### src/rtl/arcade_input_mapper.sv
// Player-input front end: PS/2 key latches and MiSTer joysticks merged into registered active-high control words.
// Optional autofire on joystick bit [8] is built when INPUT_AUTOFIRE_EN is defined.
module arcade_input_mapper #(
    parameter int          PLAYERS         = 2,
    parameter logic [15:0] COIN_PULSE      = 16'd50000,
    parameter bit          COIN_FROM_START = 1'b1,
    parameter int unsigned AF_DIV          = 200000
) (
    input  logic        clk_sys,
    input  logic        RESET_N,
    input  logic [64:0] ps2_key,
    input  logic [15:0] joystick_0,
    input  logic [15:0] joystick_1,
    input  logic [1:0]  rotate,
    output logic [7:0]  p1_ctrl,
    output logic [7:0]  p2_ctrl,
    output logic        key_event
);
    typedef enum logic [1:0] {ST_IDLE, ST_PULSE, ST_WAIT} coin_state_e;

    logic        tog_q, tog_d;
    logic        primed_q, primed_d;
    logic        key_event_q, key_event_d;
    logic [16:0] kl_q, kl_d;
    logic [1:0]  rot_q, rot_d;
    logic [6:0]  ctrl1_q, ctrl1_d, ctrl2_q, ctrl2_d;
    logic        evt, pressed, ext;
    logic [8:0]  code;
    logic [7:0]  k1, k2, raw1, raw2;
    logic [1:0]  req, req_prev_q;
    logic [1:0]  af_fire;
    logic [1:0]  coin_q;
    logic [15:0] coin_cnt_q [2];
    coin_state_e coin_st_q  [2];
    logic        unused_bits;

    assign unused_bits = ^{joystick_0[15:9], joystick_1[15:9]};

    function automatic logic [7:0] joy_word(input logic [15:0] j);
        return {j[7], j[6], j[5], j[4], j[0], j[1], j[2], j[3]};
    endfunction

    // dir and result are {right, left, down, up}; opposite pairs cancel before rotation
    function automatic logic [3:0] steer(input logic [3:0] dir, input logic [1:0] rot);
        logic u, d, l, r;
        u = dir[0] & ~dir[1];
        d = dir[1] & ~dir[0];
        l = dir[2] & ~dir[3];
        r = dir[3] & ~dir[2];
        case (rot)
            2'd1:    return {u, d, r, l};
            2'd2:    return {l, r, u, d};
            2'd3:    return {d, u, l, r};
            default: return {r, l, d, u};
        endcase
    endfunction

    always_comb begin
        evt         = primed_q & (ps2_key[64] ^ tog_q);
        pressed     = ps2_key[15:8] != 8'hF0;
        ext         = pressed ? (ps2_key[15:8] == 8'hE0) : (ps2_key[23:16] == 8'hE0);
        code        = (|ps2_key[63:24]) ? 9'h000 : {ext, ps2_key[7:0]};
        tog_d       = ps2_key[64];
        primed_d    = 1'b1;
        key_event_d = evt;
        kl_d        = kl_q;
        if (evt) begin
            case (code)
                9'h175: kl_d[0]  = pressed;
                9'h172: kl_d[1]  = pressed;
                9'h16B: kl_d[2]  = pressed;
                9'h174: kl_d[3]  = pressed;
                9'h014: kl_d[4]  = pressed;
                9'h029: kl_d[5]  = pressed;
                9'h011: kl_d[6]  = pressed;
                9'h005: kl_d[7]  = pressed;
                9'h02E: kl_d[8]  = pressed;
                9'h02D: kl_d[9]  = pressed;
                9'h02B: kl_d[10] = pressed;
                9'h023: kl_d[11] = pressed;
                9'h034: kl_d[12] = pressed;
                9'h01C: kl_d[13] = pressed;
                9'h01B: kl_d[14] = pressed;
                9'h006: kl_d[15] = pressed;
                9'h036: kl_d[16] = pressed;
                default: ;
            endcase
        end
    end

    always_comb begin
        k1 = {kl_q[8], kl_q[7], kl_q[6], kl_q[4] | kl_q[5], kl_q[3], kl_q[2], kl_q[1], kl_q[0]};
        k2 = kl_q[16:9];
        if (PLAYERS == 1) begin
            raw1 = k1 | k2 | joy_word(joystick_0) | joy_word(joystick_1);
            raw2 = 8'h00;
        end else begin
            raw1 = k1 | joy_word(joystick_0);
            raw2 = k2 | joy_word(joystick_1);
        end
        // Rotation only changes while every direction is released so a held stick never jumps
        rot_d   = (|{raw1[3:0], raw2[3:0]}) ? rot_q : rotate;
        ctrl1_d = {raw1[6:5], raw1[4] | af_fire[0], steer(raw1[3:0], rot_q)};
        ctrl2_d = {raw2[6:5], raw2[4] | af_fire[1], steer(raw2[3:0], rot_q)};
        req     = {raw2[7] | (COIN_FROM_START & raw2[6]), raw1[7] | (COIN_FROM_START & raw1[6])};
    end

`ifdef INPUT_AUTOFIRE_EN
    localparam int AF_W = (AF_DIV > 1) ? $clog2(AF_DIV) : 1;
    logic [AF_W-1:0] af_cnt_q, af_cnt_d;
    logic            af_phase_q, af_phase_d;
    logic [1:0]      af_req;

    assign af_req  = (PLAYERS == 1) ? {1'b0, joystick_0[8] | joystick_1[8]}
                                    : {joystick_1[8], joystick_0[8]};
    assign af_fire = af_req & {2{af_phase_q}};

    always_comb begin
        af_cnt_d   = af_cnt_q + 1'b1;
        af_phase_d = af_phase_q;
        if (af_cnt_q == AF_W'(AF_DIV - 1)) begin
            af_cnt_d   = '0;
            af_phase_d = ~af_phase_q;
        end
    end

    always_ff @(posedge clk_sys or negedge RESET_N) begin
        if (!RESET_N) begin
            af_cnt_q   <= '0;
            af_phase_q <= 1'b0;
        end else begin
            af_cnt_q   <= af_cnt_d;
            af_phase_q <= af_phase_d;
        end
    end
`else
    logic unused_af;
    assign unused_af = ^{joystick_0[8], joystick_1[8], AF_DIV[0]};
    assign af_fire   = 2'b00;
`endif

    always_ff @(posedge clk_sys or negedge RESET_N) begin
        if (!RESET_N) begin
            tog_q       <= 1'b0;
            primed_q    <= 1'b0;
            key_event_q <= 1'b0;
            kl_q        <= '0;
            rot_q       <= 2'd0;
            ctrl1_q     <= '0;
            ctrl2_q     <= '0;
        end else begin
            tog_q       <= tog_d;
            primed_q    <= primed_d;
            key_event_q <= key_event_d;
            kl_q        <= kl_d;
            rot_q       <= rot_d;
            ctrl1_q     <= ctrl1_d;
            ctrl2_q     <= ctrl2_d;
        end
    end

    // Coin pulse: fixed-length, no retrigger, re-armed only after the request drops
    always_ff @(posedge clk_sys or negedge RESET_N) begin
        if (!RESET_N) begin
            req_prev_q <= 2'b00;
            coin_q     <= 2'b00;
            for (int i = 0; i < 2; i++) begin
                coin_st_q[i]  <= ST_IDLE;
                coin_cnt_q[i] <= 16'd0;
            end
        end else begin
            req_prev_q <= req;
            for (int i = 0; i < 2; i++) begin
                case (coin_st_q[i])
                    ST_IDLE: if (req[i] && !req_prev_q[i]) begin
                        coin_st_q[i]  <= ST_PULSE;
                        coin_cnt_q[i] <= COIN_PULSE - 16'd1;
                        coin_q[i]     <= 1'b1;
                    end
                    ST_PULSE: if (coin_cnt_q[i] == 16'd0) begin
                        coin_st_q[i] <= ST_WAIT;
                        coin_q[i]    <= 1'b0;
                    end else begin
                        coin_cnt_q[i] <= coin_cnt_q[i] - 16'd1;
                    end
                    ST_WAIT: if (!req[i]) coin_st_q[i] <= ST_IDLE;
                    default: begin
                        coin_st_q[i] <= ST_IDLE;
                        coin_q[i]    <= 1'b0;
                    end
                endcase
            end
        end
    end

    assign p1_ctrl   = {coin_q[0], ctrl1_q};
    assign p2_ctrl   = (PLAYERS == 1) ? 8'h00 : {coin_q[1], ctrl2_q};
    assign key_event = key_event_q;

endmodule
### config.mk
export PLATFORM = asap7
export DESIGN_NAME = arcade_input_mapper
export DESIGN_NICKNAME = d
export VERILOG_FILES = /design/src/rtl/arcade_input_mapper.sv
export SDC_FILE = /design/constraint.sdc
export NUM_CORES = 1
export LEC_CHECK = 0
export ABC_AREA = 1
export ABC_CLOCK_PERIOD_IN_PS = 660
export BUFFER_PORTS_ARGS = -buffer_cell BUFx2_ASAP7_75t_R
export CAP_MARGIN = 20
export CORE_MARGIN = 1.5
export CORE_UTILIZATION = 30
export CORNER = WC
export CTS_BUF_LIST = BUFx4_ASAP7_75t_R BUFx8_ASAP7_75t_R
export DETAILED_ROUTE_END_ITERATION = 12
export GPL_ROUTABILITY_DRIVEN = 0
export GPL_TIMING_DRIVEN = 0
export SYNTH_ARGS = -nofsm -noshare
export SYNTH_HDL_FRONTEND = slang
export SYNTH_SLANG_ARGS = --single-unit
export TNS_END_PERCENT = 5
### constraint.sdc
# times in ps, capacitances in fF
create_clock -name clk_sys -period 660 [get_ports clk_sys]
set_clock_uncertainty 15 [all_clocks]
set_input_delay 66 -clock clk_sys [delete_from_list [all_inputs] [get_ports clk_sys]]
set_output_delay 66 -clock clk_sys [all_outputs]
set_load 5 [all_outputs]
==> results of run 1 <==
[per-layer routing]
layer / routed length (µm) / vias to the layer above
M3: 675 / 194
M4: 154 / 42
M1: - / 2236
M2: 567 / 2867
M7: 0 / -
M5: 42 / 0
M6: 0 / 0
[critical path: cells and delay by family, from the launching register on]
kind | cells | cell delay (ps)
AOI/OAI and AO/OA | 2 | 95
buffers and inverters | 1 | 40
DFF | 1 | 132
and+or+nand+nor | 8 | 222
[state kept, by name (all words and copies together), names as in the netlist]
name	cells
coin_cnt_q	32
kl_q	17
ctrl1_q	7
ctrl2_q	7
coin_st_q	4
coin_q	2
req_prev_q	2
rot_q	2
key_event	1
primed_q	1
tog_q	1
[where the power goes]
part,internal (W),switching [W],leakage (nW)
Clock,0.0000248,0.0000441,26.9
Combinational,0.0000429,0.0000499,744
Sequential,0.0000960,0.0000116,175
Total,0.000164,0.000106,946
[layout make-up]
cell class	count	area share, %
multi-input cells	394	43.9
flip-flops and latches	76	30.2
repair buffers	119	9.64
inverters	108	5.18
well taps	118	3.61
tie cells	77	3.53
plain buffers	18	1.79
clock inverters	7	1.19
clock buffers	9	0.963
[what timing repair did]
item                       4_1_cts  5_1_grt
setup endpoints to repair        0        0
setup buffers                    0        0
hold endpoints to repair        49        2
hold buffers                    17        2
[final timing paths]
| kind | end | slack (ps) | cells after the start |
|---|---|---|---|
| setup / recovery | coin_cnt_q[30] | 126 | 11 |
| hold / removal | ctrl2_q[6] | 10 | 4 |
| setup reg to reg | coin_cnt_q[30] | 126 | 11 |
| hold reg to reg | coin_q[1] | 67 | 1 |
| max in group asynchronous | kl_q[8] | 527 | 5 |
| min in group asynchronous | coin_cnt_q[12] | 24 | 4 |
[logic make-up (layout without fill, tap and decap cells)]
| group | count (synthesis) | after routing |
|---|---|---|
| simple gates | 285 | 285 |
| other cells | 1 | 77 |
| flops | 76 | 76 |
| compound gates | 102 | 102 |
| buf+inv | 126 | 261 |
| xor+xnor | 7 | 7 |
[Yosys cell counts]
cell type / n / area share, %
INVx1: 101 / 5.7
AO32x1: 7 / 1.1
BUFx6f: 5 / 0.94
AND2x2: 21 / 2.4
OR3x1: 19 / 2.1
TIEHIx1: 1 / 0.057
AND3x1: 30 / 3.4
BUFx2: 11 / 1.0
NAND3x2: 2 / 0.75
NOR2x1: 81 / 9.2
BUFx3: 2 / 0.23
AOI22x1: 2 / 0.38
INVx2: 4 / 0.30
AND5x1: 1 / 0.15
XNOR2x2: 2 / 0.41
AND4x1: 6 / 0.79
OA21x2: 10 / 1.3
INVx8: 1 / 0.19
NOR2x2: 8 / 1.5
OAI22x1: 8 / 1.5
XOR2x2: 5 / 1.0
NAND2x1: 69 / 7.8
NOR3x1: 3 / 0.62
AND4x2: 2 / 0.30
AND2x4: 1 / 0.19
NOR3x2: 1 / 0.38
AO21x1: 14 / 1.6
OAI21x1: 41 / 6.2
AOI21x1: 19 / 2.9
OA211x2: 1 / 0.15
DFFASRHQNx1: 76 / 37
NAND3x1: 31 / 6.4
AND3x4: 1 / 0.26
OR4x1: 1 / 0.13
OR2x2: 3 / 0.34
NAND2x2: 4 / 0.75
OR4x2: 1 / 0.15
INVx3: 2 / 0.19
[metrics by stage]
stage	hold WS (ps)	power (W)
global placement	64.1	0.000201
detailed placement	57.4	0.000203
floorplan	22.8	0.000183
finish	10.2	0.000270
global route	6.63	0.000282
CTS	0.237	0.000273
==> flow_metrics.env, run 1 <==
export IMPL_wl_per_cell_um=1.56
export IMPL_status="finished clean"
export IMPL_wl_um=1440
export IMPL_startpoint="coin_cnt_q[16]"
export IMPL_drt_iter0_drc=68
export IMPL_area_delta_synth_final_pct=23.3
export IMPL_ctsResizeCount=0
export IMPL_setup_viol=0
export IMPL_core_area_um2=255
export IMPL_multi_input_area_um2=41.9
export IMPL_m3_usage_pct=9.41
export IMPL_fin_setup_tns_ps=0
export IMPL_place_inst=891
export IMPL_synth_xor_area_share_pct=1.45
export IMPL_worstPathArrival_ps=588
export IMPL_num_antenna_cells=0
export IMPL_final_cells=926
export IMPL_syn_area_per_cell_um2=0.130
export IMPL_post_place_ws_ps=131
export IMPL_final_cell_area_um2=95.4
export IMPL_clk_pin_slew_worst_paths_ps=40
export IMPL_r2r_start="coin_cnt_q[16]"
export IMPL_rsz0062_at_grt="false"
export IMPL_fill_cells=1309
export IMPL_start_kind="register"
export IMPL_period_share_pct=80.9
export IMPL_synth_compound_area_share_pct=15.0
export IMPL_cts_tree="built"
export IMPL_fp_row_count=59
export IMPL_dpl_hpwl_um=1180
export IMPL_viasPerCell=5.77
export IMPL_worst_pin_slew_ps=208
export IMPL_layout_common_cells="127 x BUFx2, 101 x INVx1, 81 x NOR2x1"
export IMPL_die_x_um=19.1
export IMPL_hold_viol=0
export IMPL_drive_above_1_share_pct=27.5
export IMPL_relSlewSlack_pct=35.0
export IMPL_h_tree_depth=3
export IMPL_powerDensity_nw_per_um2=2830
export IMPL_synthDistinctLibCells=38
export IMPL_cts_max_path_buffers=2
export IMPL_synthCells=597
export IMPL_ys_warn_count=1
export IMPL_grt_overflow_total=0
export IMPL_final_common_cell="BUFx2"
export IMPL_start_util_pct=30.3
export IMPL_cts_inserted_buffers=9
export IMPL_track_usage_pct=4.97
export IMPL_vias=5339
export IMPL_p_leak_nw=946
export IMPL_min_path_type="in2reg"
export IMPL_synth_simple_area_share_pct=37.6
export IMPL_grt_pass1_vias=4998
export IMPL_slew_violations=0
export IMPL_grt_max_degree=37
export IMPL_grt_busiest_layer="M2"
export IMPL_crit_path_end_kind="register"
export IMPL_critical_path_class="reg2reg"
export IMPL_port_buffers=98
export IMPL_first_pass_iters=3
export IMPL_maxCapViolations=0
export IMPL_final_seq_area_um2=28.8
export IMPL_dpl_instance_area_um2=92.0
export IMPL_timing_fmax_mhz=1870
export IMPL_layout_nets=904
export IMPL_ys_seq_area_share_pct=37.2
export IMPL_io_pins=118
export IMPL_dieArea_um2=363
export IMPL_cp_slowest_cell="DFFASRHQNx1"
export IMPL_worstSkewPairLatency_ps=97
export IMPL_synthAdderAreaFrac_pct=0
export IMPL_period_needed_ps=534
export IMPL_final_util_pct=37.3
export IMPL_max_stage_delay_ps=132
export IMPL_peakVddDrop_mv=1.37
export IMPL_synth_comb_area_leader="simple AND/OR/NAND/NOR gates"
export IMPL_crit_fanout=5
export IMPL_antenna_left=0
export IMPL_synthesis_area_um2=77.4
export IMPL_use_m4_pct=3.06
export IMPL_cts_root_buf="BUFx4"
export IMPL_drc=0
export IMPL_hp_start="joystick_1[6]"
export IMPL_ys_seq_elements=76
export IMPL_path_cells="NAND2x2 -> NOR2x2 -> AND2x4 -> NAND2x2 -> NOR2x2 -> NAND2x2 -> NOR2x2 -> AOI21x1 -> INVx2 -> AO21x1 -> NAND2x1"
export IMPL_die_y_um=19.1
export IMPL_required_ps=714
export IMPL_use_m2_pct=10.8
export IMPL_grt_first_pass_wirelength_um=2370
export IMPL_fin_ws_ps=126
export IMPL_clock_sinks=76
Note: power is estimated with default switching activity, not from simulation.
==> inputs of run 2 (changes only) <==
Settings changed: ABC_CLOCK_PERIOD_IN_PS 660 to 540.
Clock period 660 ps to 540 ps, I/O delays scaled along.
==> run 2 against run 1 <==
Compared with the run above: core utilization up 0.20 points; clock power up 22%; worst hold slack worse by 2.2 ps; global-route usage unchanged; worst setup slack worse by 110 ps; first-iteration DRC count up 15%; sequential share of layout area down 0.16 points; flip-flop and latch count unchanged; via count up 0.37%; non-clock buffer count up 7; power up 23%; design area up 0.53%; critical path type unchanged; largest cell class unchanged; largest power group unchanged.
==> flow_metrics.env, run 2 (same netlist as run 1, synthesis figures left out) <==
export IMPL_status="finished clean"
export IMPL_viasPerCell=5.74
export IMPL_die_y_um=19.1
export IMPL_worst_pin_slew_ps=205
export IMPL_vias=5359
export IMPL_layout_nets=911
export IMPL_min_path_type="in2reg"
export IMPL_cts_inserted_buffers=9
export IMPL_final_util_pct=37.5
export IMPL_wl_per_cell_um=1.54
export IMPL_h_tree_depth=3
export IMPL_dpl_hpwl_um=1180
export IMPL_relSlewSlack_pct=36.0
export IMPL_peakVddDrop_mv=1.67
export IMPL_clk_pin_slew_worst_paths_ps=43
export IMPL_clock_sinks=76
export IMPL_powerDensity_nw_per_um2=3470
export IMPL_core_area_um2=255
export IMPL_rsz0062_at_grt="true"
export IMPL_period_share_pct=97.2
export IMPL_num_antenna_cells=0
export IMPL_track_usage_pct=4.97
export IMPL_grt_overflow_total=0
export IMPL_start_kind="register"
export IMPL_io_pins=118
export IMPL_first_pass_iters=3
export IMPL_regMostFlops="coin_cnt_q"
export IMPL_largest_reg_flops=32
export IMPL_p_total_w=0.000333
export IMPL_period_needed_ps=525
export IMPL_worstPathArrival_ps=579
export IMPL_wl_m4_um=154
export IMPL_hold_viol=0
export IMPL_crit_fanout=5
export IMPL_worstSkewPairLatency_ps=97
export IMPL_cts_max_path_buffers=2
export IMPL_final_common_cell="BUFx2"
export IMPL_critical_path_class="reg2reg"
export IMPL_grt_max_degree=37
export IMPL_p_leak_nw=954
export IMPL_wl_m3_um=676
export IMPL_grt_pass1_vias=5013
export IMPL_grt_first_pass_wirelength_um=2370
export IMPL_timing_fmax_mhz=1900
export IMPL_start_util_pct=30.3
export IMPL_cts_root_buf="BUFx4"
export IMPL_fp_row_count=59
export IMPL_antenna_left=0
export IMPL_drt_m2_wl_um=568
export IMPL_drc=0
export IMPL_drive_above_1_share_pct=28.1
export IMPL_ctsResizeCount=0
export IMPL_layout_common_cells="134 x BUFx2, 101 x INVx1, 81 x NOR2x1"
export IMPL_die_x_um=19.1
export IMPL_fill_cells=1317
export IMPL_required_ps=594
export IMPL_fin_setup_tns_ps=0
export IMPL_dieArea_um2=363
export IMPL_cts_tree="built"
export IMPL_crit_path_end_kind="register"
export IMPL_maxCapViolations=0
export IMPL_reg_largest_list="coin_cnt_q x32, kl_q x17"
export IMPL_slew_violations=0
export IMPL_area_delta_synth_final_pct=23.9
export IMPL_drt_iter0_drc=78
export IMPL_setup_viol=0
export IMPL_port_buffers=98
export IMPL_wl_um=1440
run 2: per-stage QoR:
stage          worst slack [ps]  cells  hold WS, ps  area (µm²)
2_1_floorplan              38.5    673         10.8        80.7
6_report                   14.9    933         8.01        95.9
4_1_cts                    4.20    927         1.68        95.5
3_3_place_gp               11.1    889         52.1        91.3
3_5_place_dp               11.0    891         45.4        92.0
5_1_grt                   -5.41    933        0.199        95.9
run 2: layer usage:
metal  GRT usage [%]  part of all wire [%]  vias up
M5              1.21                   2.8        0
M2              10.8                    39     2871
M4              3.06                    11       42
M1                 -                     -     2250
M6                 0                     0        0
M3              9.41                    47      196
M7                 0                     0        -
run 2: final timing paths:
path	start	to	slack, ps	cells after the start
setup / recovery	coin_cnt_q[16]	coin_cnt_q[30]	15	11
hold / removal	joystick_0[7]	req_prev_q[0]	8	3
setup reg to reg	coin_cnt_q[16]	coin_cnt_q[30]	15	11
hold reg to reg	coin_q[1]	coin_q[1]	67	1
max in group asynchronous	RESET_N	kl_q[8]	419	5
min in group asynchronous	RESET_N	coin_cnt_q[12]	12	4
run 2: cell type report:
class,instances,area [µm²],share of cell area (%)
repair buffers,126,9.71,10.1
plain buffers,18,1.71,1.78
flip-flops and latches,76,28.8,30.0
multi-input cells,394,41.9,43.7
clock buffers,9,0.919,0.958
inverters,108,4.94,5.15
well taps,118,3.44,3.59
clock inverters,7,1.14,1.19
tie cells,77,3.37,3.51
run 2: timing repair:
item / 4_1_cts / 5_1_grt
hold endpoints to repair: 49 / 0
setup buffers: 0 / 6
hold buffers: 20 / 0
setup endpoints to repair: 0 / 25
run 2: worst max-delay path, cell delays in order, from the launching register on:
cell and delay, ps:
DFFASRHQNx1 122, NAND2x2 41, NOR2x2 23, AND2x4 37, NAND2x2 27, NOR2x2 27, NAND2x2 26, NOR2x2 22
AOI21x1 50, INVx2 40, AO21x1 45, NAND2x1 20
run 2: where the power goes:
group	switching [W]	internal [W]	leakage, nW
logic	0.0000621	0.0000546	752
clock network	0.0000537	0.0000304	26.9
registers	0.0000137	0.000117	175
==> inputs of run 3 (changes only) <==
Settings changed: CORE_UTILIZATION 30 to 45, PLACE_DENSITY from default to 0.68.
==> run 3 against run 2 <==
Compared with the run above: wire length shrank 1.5%; power increased by 0.73%; highest routed layer unchanged; critical path depth is the same; global-route usage grew 1.8 points.
==> flow_metrics.env, run 3 (same netlist as run 1, synthesis figures left out) <==
export IMPL_status="finished clean"
export IMPL_clock_sinks=76
export IMPL_cts_root_buf="BUFx4"
export IMPL_power_frac_comb_pct=35.5
export IMPL_hold_ws_ps=13.4
export IMPL_powerDensity_nw_per_um2=3530
export IMPL_grt_overflow_total=0
export IMPL_timing_fmax_mhz=1920
export IMPL_clockPowerShare_pct=25.5
export IMPL_path_cells="NAND2x2 -> NOR2x2 -> AND2x4 -> NAND2x2 -> NOR2x2 -> NAND2x2 -> NOR2x2 -> AOI21x1 -> BUFx6f -> OAI22x1 -> OAI21x1"
export IMPL_clk_pin_slew_worst_paths_ps=36
export IMPL_p_leak_nw=957
export IMPL_power_frac_seq_pct=39.0
export IMPL_crit_fanout=10
export IMPL_grt_first_pass_wirelength_um=2370
export IMPL_fill_cells=912
export IMPL_period_needed_ps=521
export IMPL_viasPerCell=6.04
export IMPL_layout_nets=912
export IMPL_crit_path_end_kind="register"
export IMPL_num_antenna_cells=0
export IMPL_period_share_pct=96.4
export IMPL_drt_m2_wl_um=520
export IMPL_fp_row_count=48
export IMPL_die_x_um=16.1
export IMPL_vias=5506
export IMPL_rsz0062_at_grt="true"
export IMPL_start_util_pct=45.7
export IMPL_wl_um=1420
export IMPL_drt_iter0_drc=127
export IMPL_p_sw_w=0.000122
export IMPL_power_internal_w=0.000213
export IMPL_dpl_hpwl_um=1170
export IMPL_layout_common_cells="135 x BUFx2, 101 x INVx1, 81 x NOR2x1"
export IMPL_grt_max_degree=40
export IMPL_min_path_type="in2reg"
export IMPL_place_inst=869
export IMPL_hold_viol=0
export IMPL_start_kind="register"
export IMPL_cts_tree="built"
export IMPL_dieArea_um2=260
export IMPL_cts_max_path_buffers=2
export IMPL_drc=0
export IMPL_slew_violations=0
export IMPL_fin_setup_tns_ps=0
export IMPL_worstPathArrival_ps=564
export IMPL_relSlewSlack_pct=38.7
export IMPL_final_common_cell="BUFx2"
export IMPL_core_area_um2=169
export IMPL_largest_reg_flops=32
export IMPL_critical_path_class="reg2reg"
export IMPL_worst_pin_slew_ps=196
export IMPL_grt_pass1_vias=5379
export IMPL_cts_inserted_buffers=9
export IMPL_io_pins=118
export IMPL_peakVddDrop_mv=1.59
export IMPL_swShare_pct=36.3
export IMPL_regMostFlops="coin_cnt_q"
export IMPL_first_pass_iters=4
export IMPL_drive_above_1_share_pct=28.2
export IMPL_area_delta_synth_final_pct=22.8
export IMPL_maxCapViolations=0
export IMPL_wl_m3_um=696
export IMPL_wl_per_cell_um=1.56
export IMPL_required_ps=583
export IMPL_die_y_um=16.1
export IMPL_h_tree_depth=3
export IMPL_reg_largest_list="coin_cnt_q x32, kl_q x17"
export IMPL_max_stage_delay_ps=121
export IMPL_worstSkewPairLatency_ps=93
export IMPL_port_buffers=98
export IMPL_track_usage_pct=6.81
export IMPL_wl_m4_um=145
export IMPL_final_cells=912
export IMPL_cp_slowest_cell="DFFASRHQNx1"
export IMPL_antenna_left=0
export IMPL_setup_viol=0
run 3: final cells by class:
class	instances	area, µm²	share of cell area, %
inverter	108	4.94	5.20
clock buffer	13	1.47	1.55
buffer	18	1.71	1.80
tie	77	3.37	3.55
clock inverter	3	0.248	0.261
timing repair buffer	127	9.78	10.3
sequential	76	28.8	30.3
tap	96	2.80	2.95
multi-input combinational	394	41.9	44.1
run 3: power groups by stage:
| stage | logic (W) | clock network, W | registers (W) |
|---|---|---|---|
| final | 0.000119 | 0.0000854 | 0.000131 |
| after global routing | 0.000125 | 0.0000919 | 0.000132 |
| after CTS | 0.000116 | 0.0000876 | 0.000132 |
| after detailed placement | 0.000114 | 0 | 0.000135 |
| after global placement | 0.000110 | 0 | 0.000134 |
| after floorplan | 0.0000902 | 0 | 0.000133 |
run 3: per-layer routing:
metal / global-route usage [%] / share of wire [%] / up-vias
M1: - / - / 2252
M2: 13.8 / 37 / 2974
M3: 13.7 / 49 / 228
M4: 3.35 / 10 / 52
M5: 2.49 / 3.9 / 0
M6: 0 / 0 / 0
M7: 0 / 0 / -
run 3: worst max-delay path: cells and delay by family (launching register included):
| kind | cells | cell delay (ps) |
|---|---|---|
| simple gates | 7 | 203 |
| buf+inv | 1 | 54 |
| compound gates | 3 | 90 |
| flops | 1 | 121 |
run 3: through the flow:
stage / cell area [µm²] / utilization (%) / total power [W] / worst slack (ps)
3_3_place_gp: 90.6 / 53.5 / 0.000245 / 14.2
2_1_floorplan: 80.7 / - / 0.000224 / 38.5
5_1_grt: 95.0 / 56.1 / 0.000349 / -2.30
3_5_place_dp: 91.3 / 53.9 / 0.000248 / -0.0963
6_report: 95.0 / 56.1 / 0.000335 / 19.3
4_1_cts: 94.5 / 55.8 / 0.000335 / 2.16
run 3: timing repair:
item / CTS / global route
setup buffers: 1 / 6
gates resized for setup: 0 / 0
pin swaps: 0 / 1
hold buffers: 19 / 1
setup endpoints to repair: 6 / 24
hold endpoints to repair: 84 / 1
run 3: final timing paths:
path,depth (start not counted),from,slack [ps],end
setup / recovery,11,coin_cnt_q[16],19,coin_cnt_q[19]
hold / removal,3,joystick_0[4],13,ctrl1_q[4]
setup reg to reg,11,coin_cnt_q[16],19,coin_cnt_q[19]
hold reg to reg,1,kl_q[6],61,ctrl1_q[5]
max in group asynchronous,4,RESET_N,448,coin_cnt_q[21]
min in group asynchronous,4,RESET_N,21,coin_cnt_q[5]
